**src/rtl/cpu_regfile_pkg.sv**
```systemverilog
// cpu_regfile_pkg: register select, PC/SP op encodings and status flag bit positions.
package cpu_regfile_pkg;

    typedef enum logic [2:0] {
        REG_A  = 3'd0,
        REG_X  = 3'd1,
        REG_Y  = 3'd2,
        REG_SP = 3'd3,
        REG_P  = 3'd4
    } reg_sel_t;

    typedef enum logic [1:0] {
        PC_HOLD = 2'd0,
        PC_INC  = 2'd1,
        PC_LOAD = 2'd2
    } pc_op_t;

    typedef enum logic [1:0] {
        SP_HOLD = 2'd0,
        SP_PUSH = 2'd1,
        SP_PULL = 2'd2
    } sp_op_t;

    localparam int FLAG_C = 0;
    localparam int FLAG_Z = 1;
    localparam int FLAG_I = 2;
    localparam int FLAG_D = 3;
    localparam int FLAG_B = 4;
    localparam int FLAG_U = 5;
    localparam int FLAG_V = 6;
    localparam int FLAG_N = 7;

    localparam logic [7:0] P_RESET = 8'h24;

endpackage

```
**src/rtl/cpu_regfile_if.sv**
```systemverilog
// cpu_regfile_if: control/write bundle from the decode FSM and register views back to it.
interface cpu_regfile_if
    import cpu_regfile_pkg::*;
#(
    parameter int DATA_W = 8,
    parameter int ADDR_W = 16
);
    logic              stall;
    logic              wr_en;
    logic [2:0]        wr_dest;
    logic [DATA_W-1:0] wr_data;
    logic              auto_nz;
    logic [DATA_W-1:0] flag_we;
    logic [DATA_W-1:0] flag_in;
    pc_op_t            pc_op;
    logic [ADDR_W-1:0] pc_load;
    sp_op_t            sp_op;
    logic [DATA_W-1:0] acc_reg;
    logic [DATA_W-1:0] x_reg;
    logic [DATA_W-1:0] y_reg;
    logic [DATA_W-1:0] sp_reg;
    logic [DATA_W-1:0] status_reg;
    logic [ADDR_W-1:0] pc;
    logic [ADDR_W-1:0] push_addr;
    logic [ADDR_W-1:0] pull_addr;

    modport master (
        output stall, wr_en, wr_dest, wr_data, auto_nz, flag_we, flag_in, pc_op, pc_load, sp_op,
        input  acc_reg, x_reg, y_reg, sp_reg, status_reg, pc, push_addr, pull_addr
    );

    modport slave (
        input  stall, wr_en, wr_dest, wr_data, auto_nz, flag_we, flag_in, pc_op, pc_load, sp_op,
        output acc_reg, x_reg, y_reg, sp_reg, status_reg, pc, push_addr, pull_addr
    );
endinterface

```
**src/rtl/cpu_regfile_status_flags.sv**
```systemverilog
// status_flags: P register; full write < auto N/Z < per-bit mask, with bit5=1 and B=0 pinned.
module status_flags
    import cpu_regfile_pkg::*;
#(
    parameter int DATA_W = 8
) (
    input  logic              clk,
    input  logic              rst_n,
    input  logic              stall,
    input  logic              p_wr,
    input  logic              nz_wr,
    input  logic [DATA_W-1:0] wr_data,
    input  logic [DATA_W-1:0] flag_we,
    input  logic [DATA_W-1:0] flag_in,
    output logic [DATA_W-1:0] status_reg
);
    logic [DATA_W-1:0] p_base;
    logic [DATA_W-1:0] p_nz;
    logic [DATA_W-1:0] p_next;

    always_comb begin
        p_base = p_wr ? wr_data : status_reg;
        p_nz = p_base;
        p_nz[FLAG_N] = nz_wr ? wr_data[DATA_W-1] : p_base[FLAG_N];
        p_nz[FLAG_Z] = nz_wr ? ~|wr_data : p_base[FLAG_Z];
        p_next = (p_nz & ~flag_we) | (flag_in & flag_we);
        p_next[FLAG_U] = 1'b1;
        p_next[FLAG_B] = 1'b0;
    end

    always_ff @(posedge clk or negedge rst_n) begin
        if (!rst_n) status_reg <= DATA_W'(P_RESET);
        else if (!stall) status_reg <= p_next;
    end
endmodule

```
**src/rtl/cpu_regfile.sv**
```systemverilog
// cpu_regfile: 6502 architectural registers A/X/Y/SP/PC with stack addressing; P lives in status_flags.
module cpu_regfile
    import cpu_regfile_pkg::*;
#(
    parameter int                         DATA_W   = 8,
    parameter int                         ADDR_W   = 16,
    parameter logic [ADDR_W-1:0]          PC_RESET = 16'hFFFC,
    parameter logic [DATA_W-1:0]          SP_RESET = 8'hFD,
    parameter logic [ADDR_W-DATA_W-1:0]   SP_PAGE  = 8'h01
) (
    input  logic       clk,
    input  logic       rst_n,
    cpu_regfile_if.slave bus
);
    logic              wr_a, wr_x, wr_y, wr_sp, wr_p;
    logic [DATA_W-1:0] sp_inc;
    logic [DATA_W-1:0] sp_next;
    logic [ADDR_W-1:0] pc_next;

    always_comb begin
        wr_a = bus.wr_en && bus.wr_dest == REG_A;
        wr_x = bus.wr_en && bus.wr_dest == REG_X;
        wr_y = bus.wr_en && bus.wr_dest == REG_Y;
        wr_sp = bus.wr_en && bus.wr_dest == REG_SP;
        wr_p = bus.wr_en && bus.wr_dest == REG_P;
        sp_inc = bus.sp_reg + DATA_W'(1);
        // A direct SP write (TXS) overrides any push/pull in the same cycle
        sp_next = wr_sp ? bus.wr_data :
                  bus.sp_op == SP_PUSH ? bus.sp_reg - DATA_W'(1) :
                  bus.sp_op == SP_PULL ? sp_inc : bus.sp_reg;
        pc_next = bus.pc_op == PC_INC ? bus.pc + ADDR_W'(1) :
                  bus.pc_op == PC_LOAD ? bus.pc_load : bus.pc;
    end

    assign bus.push_addr = {SP_PAGE, bus.sp_reg};
    assign bus.pull_addr = {SP_PAGE, sp_inc};

    always_ff @(posedge clk or negedge rst_n) begin
        if (!rst_n) begin
            bus.acc_reg <= '0;
            bus.x_reg <= '0;
            bus.y_reg <= '0;
            bus.sp_reg <= SP_RESET;
            bus.pc <= PC_RESET;
        end else if (!bus.stall) begin
            if (wr_a) bus.acc_reg <= bus.wr_data;
            if (wr_x) bus.x_reg <= bus.wr_data;
            if (wr_y) bus.y_reg <= bus.wr_data;
            bus.sp_reg <= sp_next;
            bus.pc <= pc_next;
        end
    end

    status_flags #(.DATA_W(DATA_W)) u_flags (
        .clk       (clk),
        .rst_n     (rst_n),
        .stall     (bus.stall),
        .p_wr      (wr_p),
        .nz_wr     (bus.auto_nz && (wr_a || wr_x || wr_y)),
        .wr_data   (bus.wr_data),
        .flag_we   (bus.flag_we),
        .flag_in   (bus.flag_in),
        .status_reg(bus.status_reg)
    );
endmodule

```
**src/flat_wrapper.sv**
```systemverilog
// flat-port wrapper written by rule: the top's interface ports become plain ports
module cpu_regfile_flat import cpu_regfile_pkg::*;
#(
    parameter int                         DATA_W   = 8,
    parameter int                         ADDR_W   = 16,
    parameter logic [ADDR_W-1:0]          PC_RESET = 16'hFFFC,
    parameter logic [DATA_W-1:0]          SP_RESET = 8'hFD,
    parameter logic [ADDR_W-DATA_W-1:0]   SP_PAGE  = 8'h01
)
  (clk, rst_n, bus_stall, bus_wr_en, bus_wr_dest, bus_wr_data, bus_auto_nz, bus_flag_we, bus_flag_in, bus_pc_op, bus_pc_load, bus_sp_op, bus_acc_reg, bus_x_reg, bus_y_reg, bus_sp_reg, bus_status_reg, bus_pc, bus_push_addr, bus_pull_addr);
  cpu_regfile_if #(.DATA_W(DATA_W), .ADDR_W(ADDR_W)) bus_i ();
  input  logic clk;
  input  logic rst_n;
  input wire logic [$bits(bus_i.stall)-1:0] bus_stall;
  input wire logic [$bits(bus_i.wr_en)-1:0] bus_wr_en;
  input wire logic [$bits(bus_i.wr_dest)-1:0] bus_wr_dest;
  input wire logic [$bits(bus_i.wr_data)-1:0] bus_wr_data;
  input wire logic [$bits(bus_i.auto_nz)-1:0] bus_auto_nz;
  input wire logic [$bits(bus_i.flag_we)-1:0] bus_flag_we;
  input wire logic [$bits(bus_i.flag_in)-1:0] bus_flag_in;
  input wire logic [$bits(bus_i.pc_op)-1:0] bus_pc_op;
  input wire logic [$bits(bus_i.pc_load)-1:0] bus_pc_load;
  input wire logic [$bits(bus_i.sp_op)-1:0] bus_sp_op;
  output wire logic [$bits(bus_i.acc_reg)-1:0] bus_acc_reg;
  output wire logic [$bits(bus_i.x_reg)-1:0] bus_x_reg;
  output wire logic [$bits(bus_i.y_reg)-1:0] bus_y_reg;
  output wire logic [$bits(bus_i.sp_reg)-1:0] bus_sp_reg;
  output wire logic [$bits(bus_i.status_reg)-1:0] bus_status_reg;
  output wire logic [$bits(bus_i.pc)-1:0] bus_pc;
  output wire logic [$bits(bus_i.push_addr)-1:0] bus_push_addr;
  output wire logic [$bits(bus_i.pull_addr)-1:0] bus_pull_addr;
  assign bus_i.stall = bus_stall;
  assign bus_i.wr_en = bus_wr_en;
  assign bus_i.wr_dest = bus_wr_dest;
  assign bus_i.wr_data = bus_wr_data;
  assign bus_i.auto_nz = bus_auto_nz;
  assign bus_i.flag_we = bus_flag_we;
  assign bus_i.flag_in = bus_flag_in;
  assign bus_i.pc_op = bus_pc_op;
  assign bus_i.pc_load = bus_pc_load;
  assign bus_i.sp_op = bus_sp_op;
  assign bus_acc_reg = bus_i.acc_reg;
  assign bus_x_reg = bus_i.x_reg;
  assign bus_y_reg = bus_i.y_reg;
  assign bus_sp_reg = bus_i.sp_reg;
  assign bus_status_reg = bus_i.status_reg;
  assign bus_pc = bus_i.pc;
  assign bus_push_addr = bus_i.push_addr;
  assign bus_pull_addr = bus_i.pull_addr;
  cpu_regfile #(.DATA_W(DATA_W), .ADDR_W(ADDR_W), .PC_RESET(PC_RESET), .SP_RESET(SP_RESET), .SP_PAGE(SP_PAGE)) u_core (.clk(clk), .rst_n(rst_n), .bus(bus_i));
endmodule
```
**config.mk**
```make
export PLATFORM = asap7
export DESIGN_NAME = cpu_regfile_flat
export DESIGN_NICKNAME = d
export VERILOG_FILES = /design/src/rtl/cpu_regfile_pkg.sv /design/src/rtl/cpu_regfile_if.sv /design/src/rtl/cpu_regfile_status_flags.sv /design/src/rtl/cpu_regfile.sv /design/src/flat_wrapper.sv
export SDC_FILE = /design/constraint.sdc
export NUM_CORES = 1
export LEC_CHECK = 0
export ABC_CLOCK_PERIOD_IN_PS = 800
export BUFFER_PORTS_ARGS = -buffer_cell BUFx4_ASAP7_75t_R
export CORE_ASPECT_RATIO = 0.9
export CORE_MARGIN = 1
export CORE_UTILIZATION = 30
export CORNER = WC
export CTS_CLUSTER_DIAMETER = 30
export DETAILED_ROUTE_END_ITERATION = 8
export GPL_TIMING_DRIVEN = 0
export SLEW_MARGIN = 40
export SYNTH_ARGS = -nofsm -noshare
export SYNTH_HDL_FRONTEND = slang
export SYNTH_SLANG_ARGS = --single-unit
```
**constraint.sdc**
```tcl
# times in ps, capacitances in fF
create_clock -name clk -period 800 [get_ports clk]
set_input_delay 80 -clock clk [delete_from_list [all_inputs] [get_ports clk]]
set_output_delay 80 -clock clk [all_outputs]
set_load 1 [all_outputs]
```
* Word level (Yosys, flattened, before mapping)
Index checks and enable logic that the tools add are counted.
Storage, ports and cells: register bits 54, input port bits 52, output and inout bits 88, logic and storage cells 48
Operators by class: add/sub/neg operators 3, equality and inequality tests 8, muxes and demuxes 8, bitwise operators 5, reduce and logical (&&, ||, !) cells 18
Operators by type and width (count):
- 16-bit two-way mux | 2
- 8-bit two-way mux | 4
- 16-bit by 1-bit adder with 16-bit output, second input constant | 1
- 8-bit AND | 2
- 2-bit AND reduction | 5
- 8-bit by 1-bit adder with 8-bit output, second input constant | 1
- 8-bit NOT | 1
- 8-bit bitwise OR | 1
- 8-bit OR reduction | 1
- 8-bit by 1-bit subtractor with 8-bit output, second input constant | 1
- 3-bit by 2-bit equality test with 1-bit output, second input constant | 2
- 1-bit logical AND | 6
- 2-bit by 1-bit equality test with 1-bit output, second input constant | 2
- 2-bit equality test, second input constant | 2
- 3-bit by 1-bit equality test with 1-bit output, second input constant | 1
- 3-bit equality test, second input constant | 1
- 3-bit logical NOT | 1
- 3-bit nonzero test | 1
- 1-bit logical OR | 2
- 1-bit two-way mux | 2
- 2-bit nonzero test | 1
- 1-bit logical NOT | 1
- 1-bit NOT | 1

* Logic depth before layout (Yosys ltp)
Gate-level depths: netlist (run 1).
depth in word-level cells 8, depth in mapped cells 7, mapped depth without buffers 5

* Cells and area by module
Synthesis (run 1) repeated with hierarchy kept, for this count alone.
Unflattened totals: cells, all modules 417, area total of the unflattened synthesis 52.342 µm²
By module, submodules not included:
- cpu_regfile | times used 1, cells an instance 363, area an instance 46.131 µm², seq. area each 18.196 µm²
- status_flags | times used 1, cells an instance 54, area an instance 6.211 µm², seq. area each 2.274 µm²

* Worst setup path before layout (run 1)
No wires, ideal clock.
path kind reg-to-reg, start register, netlist name u_core.bus.pc[0], end register, netlist name u_core.bus.pc[12], library setup time 34.3 ps, arrival 410.5 ps, data required time 765.7 ps, path slack 355.3 ps, stages on the path, launching flop included 7, path buffers 1, clock period less this slack 444.7 ps, cells stage by stage DFFASRHQNx1 OR5x1 BUFx6f OR3x1 OR5x1 OAI22x1 AO22x2
Between the ends: word-level cells in the longest chain between the ends 2
Ends and longest elaborated chain:
- 16-bit by 1-bit adder with 16-bit output | RTL line cpu_regfile.sv:31 | pc_next = bus.pc_op == PC_INC ? bus.pc + ADDR_W'(1) :
- 16-bit two-way mux | RTL line cpu_regfile.sv:31
No other way between the ends. A chain may end at the register's enable or synchronous reset.

* Final worst setup path (run 1)
start register, netlist name u_core.bus.sp_reg[2], end output port bus_pull_addr[7]
Between the ends: word-level cells in the longest chain between the ends 1
Ends and longest elaborated chain:
- 8-bit by 1-bit adder with 8-bit output | RTL line cpu_regfile.sv:26 | sp_inc = bus.sp_reg + DATA_W'(1);
- end, declared | RTL line flat_wrapper.sv:31 | output wire logic [$bits(bus_i.pull_addr)-1:0] bus_pull_addr;
No other way between the ends.

==> run_results.csv, run 1 <==
group,metric,value,unit
cts,clock_latency,90,ps
critical_path,path_class,"flop to output port",
cells_and_area,fin_nets,667,
critical_path,critPathBufInv,1,
sta,finClkSkew,8.26,ps
critical_path,slowest_delay,140,ps
floorplan,die-area,232,um^2
cts,cts-root-buf,"BUFx4",
sta,fin_crit,564,ps
sta,relSlewSlack,63.2,%
drt,finalWirelength,1.39,mm
cells_and_area,drive_gt1_share,40.4,%
cts,cts_setup_buffers,0,
floorplan,core_area,172,um^2
cts,clkSinkCount,54,
critical_path,crit_arrival,484,ps
synth,yosysTopAreaCell,"DFFASRHQNx1",
critical_path,crit_path_max_fanout,8,
cts,cts_hold_buf,0,
drt,m3_length,632,um
cells_and_area,largest_reg_flops,16,
sta,hold_viol,0,
sta,post-route-period-util,70.5,%
drt,drc_errors,0,
floorplan,dieHeight,14.5,um
drt,drt_iter0_markers,62,
floorplan,initial_core_util,30.4,%
drt,wl_m2,517,um
global_routing,first_global_vias,4181,
critical_path,path_cells,"OR5x1 > OR3x1 > XNOR2x2 > BUFx4",
cells_and_area,diodes,0,
drt,via_per_inst,6.24,
run_status,outcome,"finished clean",
placement,dp_hpwl,1.07,mm
power,peakVddDrop,1.06,mV
cells_and_area,area_growth,37.4,%
global_routing,grt_max_degree,55,
cts,postCtsResizedCells,0,
cts,cts.htree.levels,2,
placement,io_buffers,115,
synth,postSynth.asyncResetShare,100,%
drt,via_count,4418,
drt,route.m4.wl,178,um
global_routing,globalRouteTotalUtil,7.26,%
critical_path,cp-start-kind,"flop",
synth,netlist_area,52.4,um^2
critical_path,crit_required,720,ps
floorplan,boundaryPins,140,
synth,yosys_register_bits,54,
sta,setup_viol,0,
sta,totalNegativeSetupSlack,0,ps
cells_and_area,utilization,41.8,%
synth,synthTopCellsByArea,"DFFASRHQNx1 (39%), OA21x2 (7.4%), BUFx2 (6.4%)",
sta,max_freq,1770,MHz
drt,ant_nets,0,
cts,clockBufferDepth,2,
floorplan,rows,46,
cts,numCtsBuffers,5,
floorplan,die_w,15.9,um
flow_run,maxCapViolCount,0,
hold_path,hold_class,"input pin to async pin",
sta,drv_slew,0,
cts,path_clk_slew,53,ps
critical_path,cp_slowest_cell,"DFFASRHQNx1",
global_routing,gr-total-overflow,0,
synth,synth-main-ff-cell,"DFFASRHQNx1",
placement,gp_congestion,0.610,
sta,tightest_slew,118,ps
cts,tritoncts,"built",
power,power,0.261,mW
synth,synthCells,418,
critical_path,cpLargestDelayFamily,"simple AND/OR/NAND/NOR gates",
drt,drt-pass1-iter-count,3,
synth,ys_seq_area_share,39.1,%
sta,rsz0062_at_grt,"false",
cells_and_area,top_register,"u_core.bus.pc",
drt,wl_per_cell,1.96,um
global_routing,grt_pass1_wl,2.13,mm
synth,avgSynthCellArea,0.125,um^2
synth,yosys_warnings,1,
power,power.density,3620,mW/mm^2
synth,synth_top_area_share,39.1,%
synth,synth_cell_types,36,
critical_path,cp-end-kind,"output port",
power,p_leak,737,nW
## worst paths after layout
path	from	endpoint	slack [ps]	cells past startpoint
worst max-delay path	u_core.bus.sp_reg[2]	bus_pull_addr[7]	236	4
worst min-delay path	rst_n	u_core.bus.pc[11]	19	3
worst max register to register	u_core.bus.pc[0]	u_core.bus.pc[12]	324	6
worst min register to register	u_core.u_flags.status_reg[1]	u_core.u_flags.status_reg[1]	82	1
max in group asynchronous	rst_n	u_core.bus.pc[5]	687	4
min in group clk	bus_flag_we[1]	u_core.u_flags.status_reg[1]	25	3
## metrics by stage
stage                     instances  hold WS [ps]  worst slack (ps)  cell area (um^2)
final                           708          19.4               236              72.0
after global routing            708          13.4               221              72.0
after CTS                       703          15.7               235              71.2
after detailed placement        695          84.4               336              69.9
after global placement          695          83.5               340              69.9
after floorplan                 488          37.2               355              55.5
## cell type report
type	count	area, um^2
buffer	51	3.85
inverter	73	3.19
clock buffer	5	0.510
fill	944	100
timing repair buffer	120	12.6
multi-input combinational	238	24.8
tap	92	2.68
tie	72	3.15
clock inverter	3	0.744
sequential	54	20.5
## worst reg2reg max path, stage delays in order (launching register included)
cell and delay, ps:
DFFASRHQNx1 125, OR5x1 80, BUFx6f 36, OR3x1 61, OR5x1 86, OAI22x1 25
AO22x2 34
## power by group
part | switching, mW | internal, mW
combinational | 0.0514 | 0.0837
sequential | 0.0135 | 0.0767
clock | 0.0233 | 0.0112
## placed cells by master (no fill, tap or decap), types with 8 or more instances in the layout
master / instances
OAI21x1: 8
AO21x1: 32
OR4x1: 9
BUFx4: 119
XNOR2x2: 8
OA21x2: 38
NOR2x1: 11
INVx1: 73
NAND2x1: 30
TIEHIx1: 57
BUFx2: 49
TIELOx1: 15
DFFASRHQNx1: 54
AND2x2: 11
AND3x1: 8
AO22x1: 16
OR3x1: 21
## synth_stat cells, types with 9 or more instances
cell type,count
OR3x1,21
NOR2x1,11
AO22x1,16
NAND2x1,30
INVx1,73
DFFASRHQNx1,54
OR4x1,9
OA21x2,38
BUFx2,46
AND2x2,11
AO21x1,32
## kinds of logic after synthesis
logic type,count (synthesis),share of synthesized area (%)
other,2,0.167
AOI/OAI and AO/OA,119,25.0
buffers and inverters,124,13.4
xor gates and xnor gates,10,3.09
and+or+nand+nor,109,19.3
DFF,54,39.1
## layer usage
layer / GRT usage, % / vias up / share of wire [%]
M3: 13.6 / 304 / 46
M2: 16.1 / 2353 / 37
M5: 2.34 / 0 / 4.3
M7: 0 / - / 0
M6: 0 / 0 / 0
M4: 3.67 / 74 / 13
M1: - / 1687 / -
No activity file was read; power rests on OpenSTA's default activity.
==> inputs of run 2 (changes only) <==
--- a/config.mk
+++ b/config.mk
@@ -5,7 +5,7 @@
 export SDC_FILE = /design/constraint.sdc
 export NUM_CORES = 1
 export LEC_CHECK = 0
-export ABC_CLOCK_PERIOD_IN_PS = 800
+export ABC_CLOCK_PERIOD_IN_PS = 560
 export BUFFER_PORTS_ARGS = -buffer_cell BUFx4_ASAP7_75t_R
 export CORE_ASPECT_RATIO = 0.9
 export CORE_MARGIN = 1
==> constraint.sdc (replaced) <==
# times in ps, capacitances in fF
create_clock -name clk -period 560 [get_ports clk]
set_input_delay 56 -clock clk [delete_from_list [all_inputs] [get_ports clk]]
set_output_delay 56 -clock clk [all_outputs]
set_load 1 [all_outputs]
==> run 2 against run 1 <==
  * First-iteration DRC count up 6.5%
  * Die area unchanged
  * Core utilization up 0.13 points
  * Final area increased by 0.30%
  * Power increased by 43%
  * Sequential cell count unchanged
  * Routed wire length did not move
  * Highest routed layer unchanged
  * Sequential share of layout area is 0.086 points lower
  * Critical path depth unchanged
  * Count of clock-buffer cells in the layout is the same
  * Via count shrank 0.36%
==> run_results.csv, run 2 (synthesis results as in run 1) <==
group,metric,value,unit
cts,tritoncts,"built",
cts,postCtsResizedCells,0,
sta,tightest_slew,118,ps
drt,via_count,4402,
cells_and_area,final_common_cell,"BUFx4",
cts,cts.htree.levels,2,
sta,post-route-period-util,96.5,%
sta,rsz0062_at_grt,"false",
power,power,0.372,mW
global_routing,grt_max_degree,55,
sta,fin_ws,19.6,ps
hold_path,hold-path-endpoint,"u_core.bus.x_reg[1]",
critical_path,cp_slowest_cell,"DFFASRHQNx1",
cts,cts-root-buf,"BUFx4",
cells_and_area,largest_reg_flops,16,
critical_path,slowest_delay,140,ps
critical_path,path_cells,"OR5x1 > OR3x1 > XNOR2x2 > BUFx4",
drt,drc_errors,0,
drt,ant_nets,0,
cells_and_area,diodes,0,
cells_and_area,top_register,"u_core.bus.pc",
critical_path,crit_path_max_fanout,8,
drt,finalWirelength,1.39,mm
power,p_leak,739,nW
cells_and_area,drive_gt1_share,40.7,%
hold_path,hold_class,"input pin to flop",
sta,max_freq,1850,MHz
critical_path,crit_arrival,484,ps
sta,hold_viol,0,
hold_path,hold_depth,2,
critical_path,cp.depth,4,
critical_path,r2r_slack,84,ps
critical_path,critPathBufInv,1,
critical_path,r2r-start,"u_core.bus.pc[0]",
floorplan,die_w,15.9,um
sta,relSlewSlack,63.0,%
drt,drt_iter0_markers,66,
critical_path,path_class,"flop to output port",
sta,drv_slew,0,
cts,clkSinkCount,54,
cts,clockBufferDepth,2,
sta,fin_crit,540,ps
floorplan,die-area,232,um^2
cts,cts_hold_buf,2,
floorplan,dieHeight,14.5,um
floorplan,boundaryPins,140,
global_routing,first_global_vias,4187,
cells_and_area,fin_nets,670,
critical_path,cpLargestDelayFamily,"simple AND/OR/NAND/NOR gates",
cells_and_area,layout_common_cells,"BUFx4 (119), INVx1 (73), TIEHIx1 (57), DFFASRHQNx1 (54), BUFx2 (52)",
sta,setup_viol,0,
drt,via_per_inst,6.19,
placement,gp_congestion,0.610,
critical_path,crit_required,504,ps
cts,numCtsBuffers,5,
floorplan,rows,46,
flow_run,maxCapViolCount,0,
critical_path,rr_endpoint,"u_core.bus.pc[12]",
placement,dp_slack,96.3,ps
sta,totalNegativeSetupSlack,0,ps
cts,cts_setup_buffers,0,
cts,path_clk_slew,53,ps
floorplan,initial_core_util,30.4,%
run_status,outcome,"finished clean",
cts,clock_latency,90,ps
placement,dp_hpwl,1.07,mm
power,peakVddDrop,1.51,mV
cells_and_area,utilization,41.9,%
critical_path,cp-end-kind,"output port",
cells_and_area,area_growth,37.8,%
sta,finClkSkew,8.18,ps
drt,wl_per_cell,1.95,um
critical_path,worst_r2r_path_depth,6,
global_routing,gr-total-overflow,0,
global_routing,globalRouteTotalUtil,7.26,%
placement,io_buffers,115,
power,power.density,5150,mW/mm^2
critical_path,cp-start-kind,"flop",
drt,drt-pass1-iter-count,4,
global_routing,grt_pass1_wl,2.13,mm
floorplan,core_area,172,um^2
hold_path,hold_path_startpoint,"bus_wr_data[1]",
-- run 2: how the worst max path moves through the flow --
| stage | startpoint | end | slack, ps |
|---|---|---|---|
| global placement | u_core.bus.pc[0] | u_core.bus.pc[12] | 100 |
| CTS | u_core.bus.sp_reg[2] | bus_pull_addr[7] | 19 |
| floorplan | u_core.bus.pc[0] | u_core.bus.pc[12] | 115 |
| finish | u_core.bus.sp_reg[2] | bus_pull_addr[7] | 20 |
| detailed placement | u_core.bus.pc[0] | u_core.bus.pc[12] | 96 |
| global route | u_core.bus.sp_reg[2] | bus_pull_addr[7] | 5 |
-- run 2: area by class of cell --
type                    count  area, um^2
plain buffers              51        3.85
clock buffers               5       0.510
clock inverters             3       0.744
fillers                   942         100
inverters                  73        3.19
multi-input cells         238        24.8
flip-flops and latches     54        20.5
well taps                  92        2.68
tie cells                  72        3.15
repair buffers            123        12.8
-- run 2: report_power, final --
part	internal, mW	switching (mW)	leakage, nW	total [mW]
sequential	0.110	0.0193	140	0.129
clock	0.0161	0.0334	13.8	0.0495
combinational	0.120	0.0735	586	0.194
total	0.245	0.126	739	0.372
-- run 2: per-layer routing --
metal,routed length (um),share of wire (%),vias to the layer above,GRT usage [%]
M3,632,46,289,13.6
M1,-,-,1693,-
M2,524,38,2348,16.1
M7,0,0,-,0
M5,58,4.2,0,2.34
M6,0,0,0,0
M4,171,12,72,3.62
-- run 2: through the flow --
step / cell area [um^2] / hold WS [ps] / cells
floorplan: 55.5 / 13.2 / 488
global placement: 69.9 / 83.5 / 695
detailed placement: 69.9 / 84.4 / 695
CTS: 71.3 / 5.14 / 705
global route: 72.2 / 3.44 / 711
finish: 72.2 / 10.5 / 711
-- run 2: worst reg2reg max path, stage delays in order (launching register included) --
cell and delay (ps):
DFFASRHQNx1 125, OR5x1 80, BUFx6f 36, OR3x1 60, OR5x1 86, OAI22x1 25, AO22x2 34
==> inputs of run 3 (changes only) <==
--- a/config.mk
+++ b/config.mk
@@ -14,6 +14,7 @@
 export CTS_CLUSTER_DIAMETER = 30
 export DETAILED_ROUTE_END_ITERATION = 8
 export GPL_TIMING_DRIVEN = 0
+export HOLD_SLACK_MARGIN = 12.0
 export SLEW_MARGIN = 40
 export SYNTH_ARGS = -nofsm -noshare
 export SYNTH_HDL_FRONTEND = slang
==> run 3 against run 2 <==
  * Combinational power barely moved
  * Via count rose by 2.1%
  * Cell count rose by 1.1%
  * Clock power barely moved
  * Maximum frequency barely moved
  * Register-to-register slack barely moved
  * Critical endpoint unchanged
==> run_results.csv, run 3 (synthesis results as in run 1) <==
group,metric,value,unit
run_status,outcome,"finished clean",
sta,max_freq,1850,MHz
cells_and_area,layout_common_cells,"BUFx4 (119), INVx1 (73), BUFx2 (60), TIEHIx1 (57), DFFASRHQNx1 (54)",
cells_and_area,diodes,0,
cells_and_area,regArea,20.5,um^2
drt,via_count,4493,
sta,fin_crit,540,ps
critical_path,slowest_delay,140,ps
cts,clock_latency,91,ps
floorplan,boundaryPins,140,
sta,relSlewSlack,62.5,%
drt,drt-pass1-iter-count,3,
sta,rsz0062_at_grt,"false",
global_routing,gr-total-overflow,0,
critical_path,crit_arrival,484,ps
sta,tightest_slew,120,ps
cts,tritoncts,"built",
placement,io_buffers,115,
hold_path,hold_class,"input pin to flop",
global_routing,globalRouteTotalUtil,7.29,%
cells_and_area,drive_gt1_share,41.5,%
drt,finalWirelength,1.39,mm
floorplan,dieHeight,14.5,um
sta,setup_viol,0,
sta,finClkSkew,8.31,ps
power,power,0.373,mW
cells_and_area,multi_input_area,24.8,um^2
cts,numCtsBuffers,5,
power,p_leak,747,nW
sta,drv_slew,0,
critical_path,path_cells,"OR5x1 > OR3x1 > XNOR2x2 > BUFx4",
critical_path,crit_path_max_fanout,8,
global_routing,grt_max_degree,55,
floorplan,core_area,172,um^2
placement,dp_slack,96.3,ps
critical_path,cp-start-kind,"flop",
flow_run,maxCapViolCount,0,
floorplan,die_w,15.9,um
global_routing,grt_pass1_wl,2.14,mm
sta,hold_viol,0,
drt,drt_iter0_markers,63,
cts,clockBufferDepth,2,
drt,ant_nets,0,
drt,wl_per_cell,1.93,um
cells_and_area,utilization,42.2,%
floorplan,die-area,232,um^2
cts,clkSinkCount,54,
cells_and_area,nFillCells,937,
global_routing,first_global_vias,4230,
cells_and_area,area_growth,39.0,%
drt,via_per_inst,6.25,
cells_and_area,fin_nets,678,
sta,post-route-period-util,96.5,%
cells_and_area,fin_area,72.8,um^2
cells_and_area,largest_reg_flops,16,
sta,fin_ws,19.7,ps
sta,totalNegativeSetupSlack,0,ps
placement,gp_congestion,0.610,
placement,dp_hpwl,1.07,mm
cts,cts.htree.levels,2,
cells_and_area,final_common_cell,"BUFx4",
critical_path,crit_required,504,ps
critical_path,cp_slowest_cell,"DFFASRHQNx1",
critical_path,cp-end-kind,"output port",
critical_path,path_class,"flop to output port",
floorplan,rows,46,
cts,path_clk_slew,53,ps
placement,place_area,69.9,um^2
floorplan,initial_core_util,30.4,%
cells_and_area,top_register,"u_core.bus.pc",
cts,cts-root-buf,"BUFx4",
power,peakVddDrop,1.52,mV
power,power.density,5130,mW/mm^2
drt,drc_errors,0,
run 3: cell type report:
type	count	area share, %
multi-input cells	238	34.1
flip-flops and latches	54	28.1
repair buffers	131	18.4
plain buffers	51	5.29
inverters	73	4.39
tie cells	72	4.33
well taps	92	3.68
clock inverters	3	1.02
clock buffers	5	0.701
run 3: worst paths after layout:
path	from	endpoint	slack, ps	cells after the start
min in group asynchronous	rst_n	u_core.bus.pc[15]	25	4
hold reg to reg	u_core.u_flags.status_reg[1]	u_core.u_flags.status_reg[1]	82	1
max in group asynchronous	rst_n	u_core.bus.sp_reg[3]	439	5
hold / removal	bus_flag_in[1]	u_core.u_flags.status_reg[1]	18	4
setup reg to reg	u_core.bus.pc[0]	u_core.bus.pc[12]	82	6
setup / recovery	u_core.bus.sp_reg[2]	bus_pull_addr[7]	20	4
run 3: repair_timing:
| action | CTS | global route |
|---|---|---|
| setup buffers | 0 | 0 |
| hold buffers | 12 | 2 |
| endpoints found under the hold margin | 58 | 7 |
| resized for setup | 0 | 0 |
run 3: worst max-delay path: cells and delay by family, from the launching register on:
family	cells	cell delay (ps)
flip-flops	1	140
AND/OR/NAND/NOR	2	169
buffers and inverters	1	40
XOR/XNOR	1	42
run 3: report_power, final:
part | total (mW) | switching, mW | internal, mW
registers | 0.129 | 0.0193 | 0.110
clock network | 0.0495 | 0.0334 | 0.0161
logic | 0.195 | 0.0738 | 0.120
run 3: metrics by stage:
step / std cells / hold slack, ps
final: 719 / 18.3
after global routing: 719 / 17.6
after CTS: 715 / 14.7
after detailed placement: 695 / 84.4
after global placement: 695 / 83.5
after floorplan: 488 / 13.2
run 3: layer usage:
layer  track usage, %  up-vias  wire [um]  share of wire, %
M1                  -     1709          -                 -
M2               16.3     2395        522                38
M3               13.7      319        635                46
M4               3.50       70        175                13
M5               2.29        0         57               4.1
M6                  0        0          0                 0
M7                  0        -          0                 0
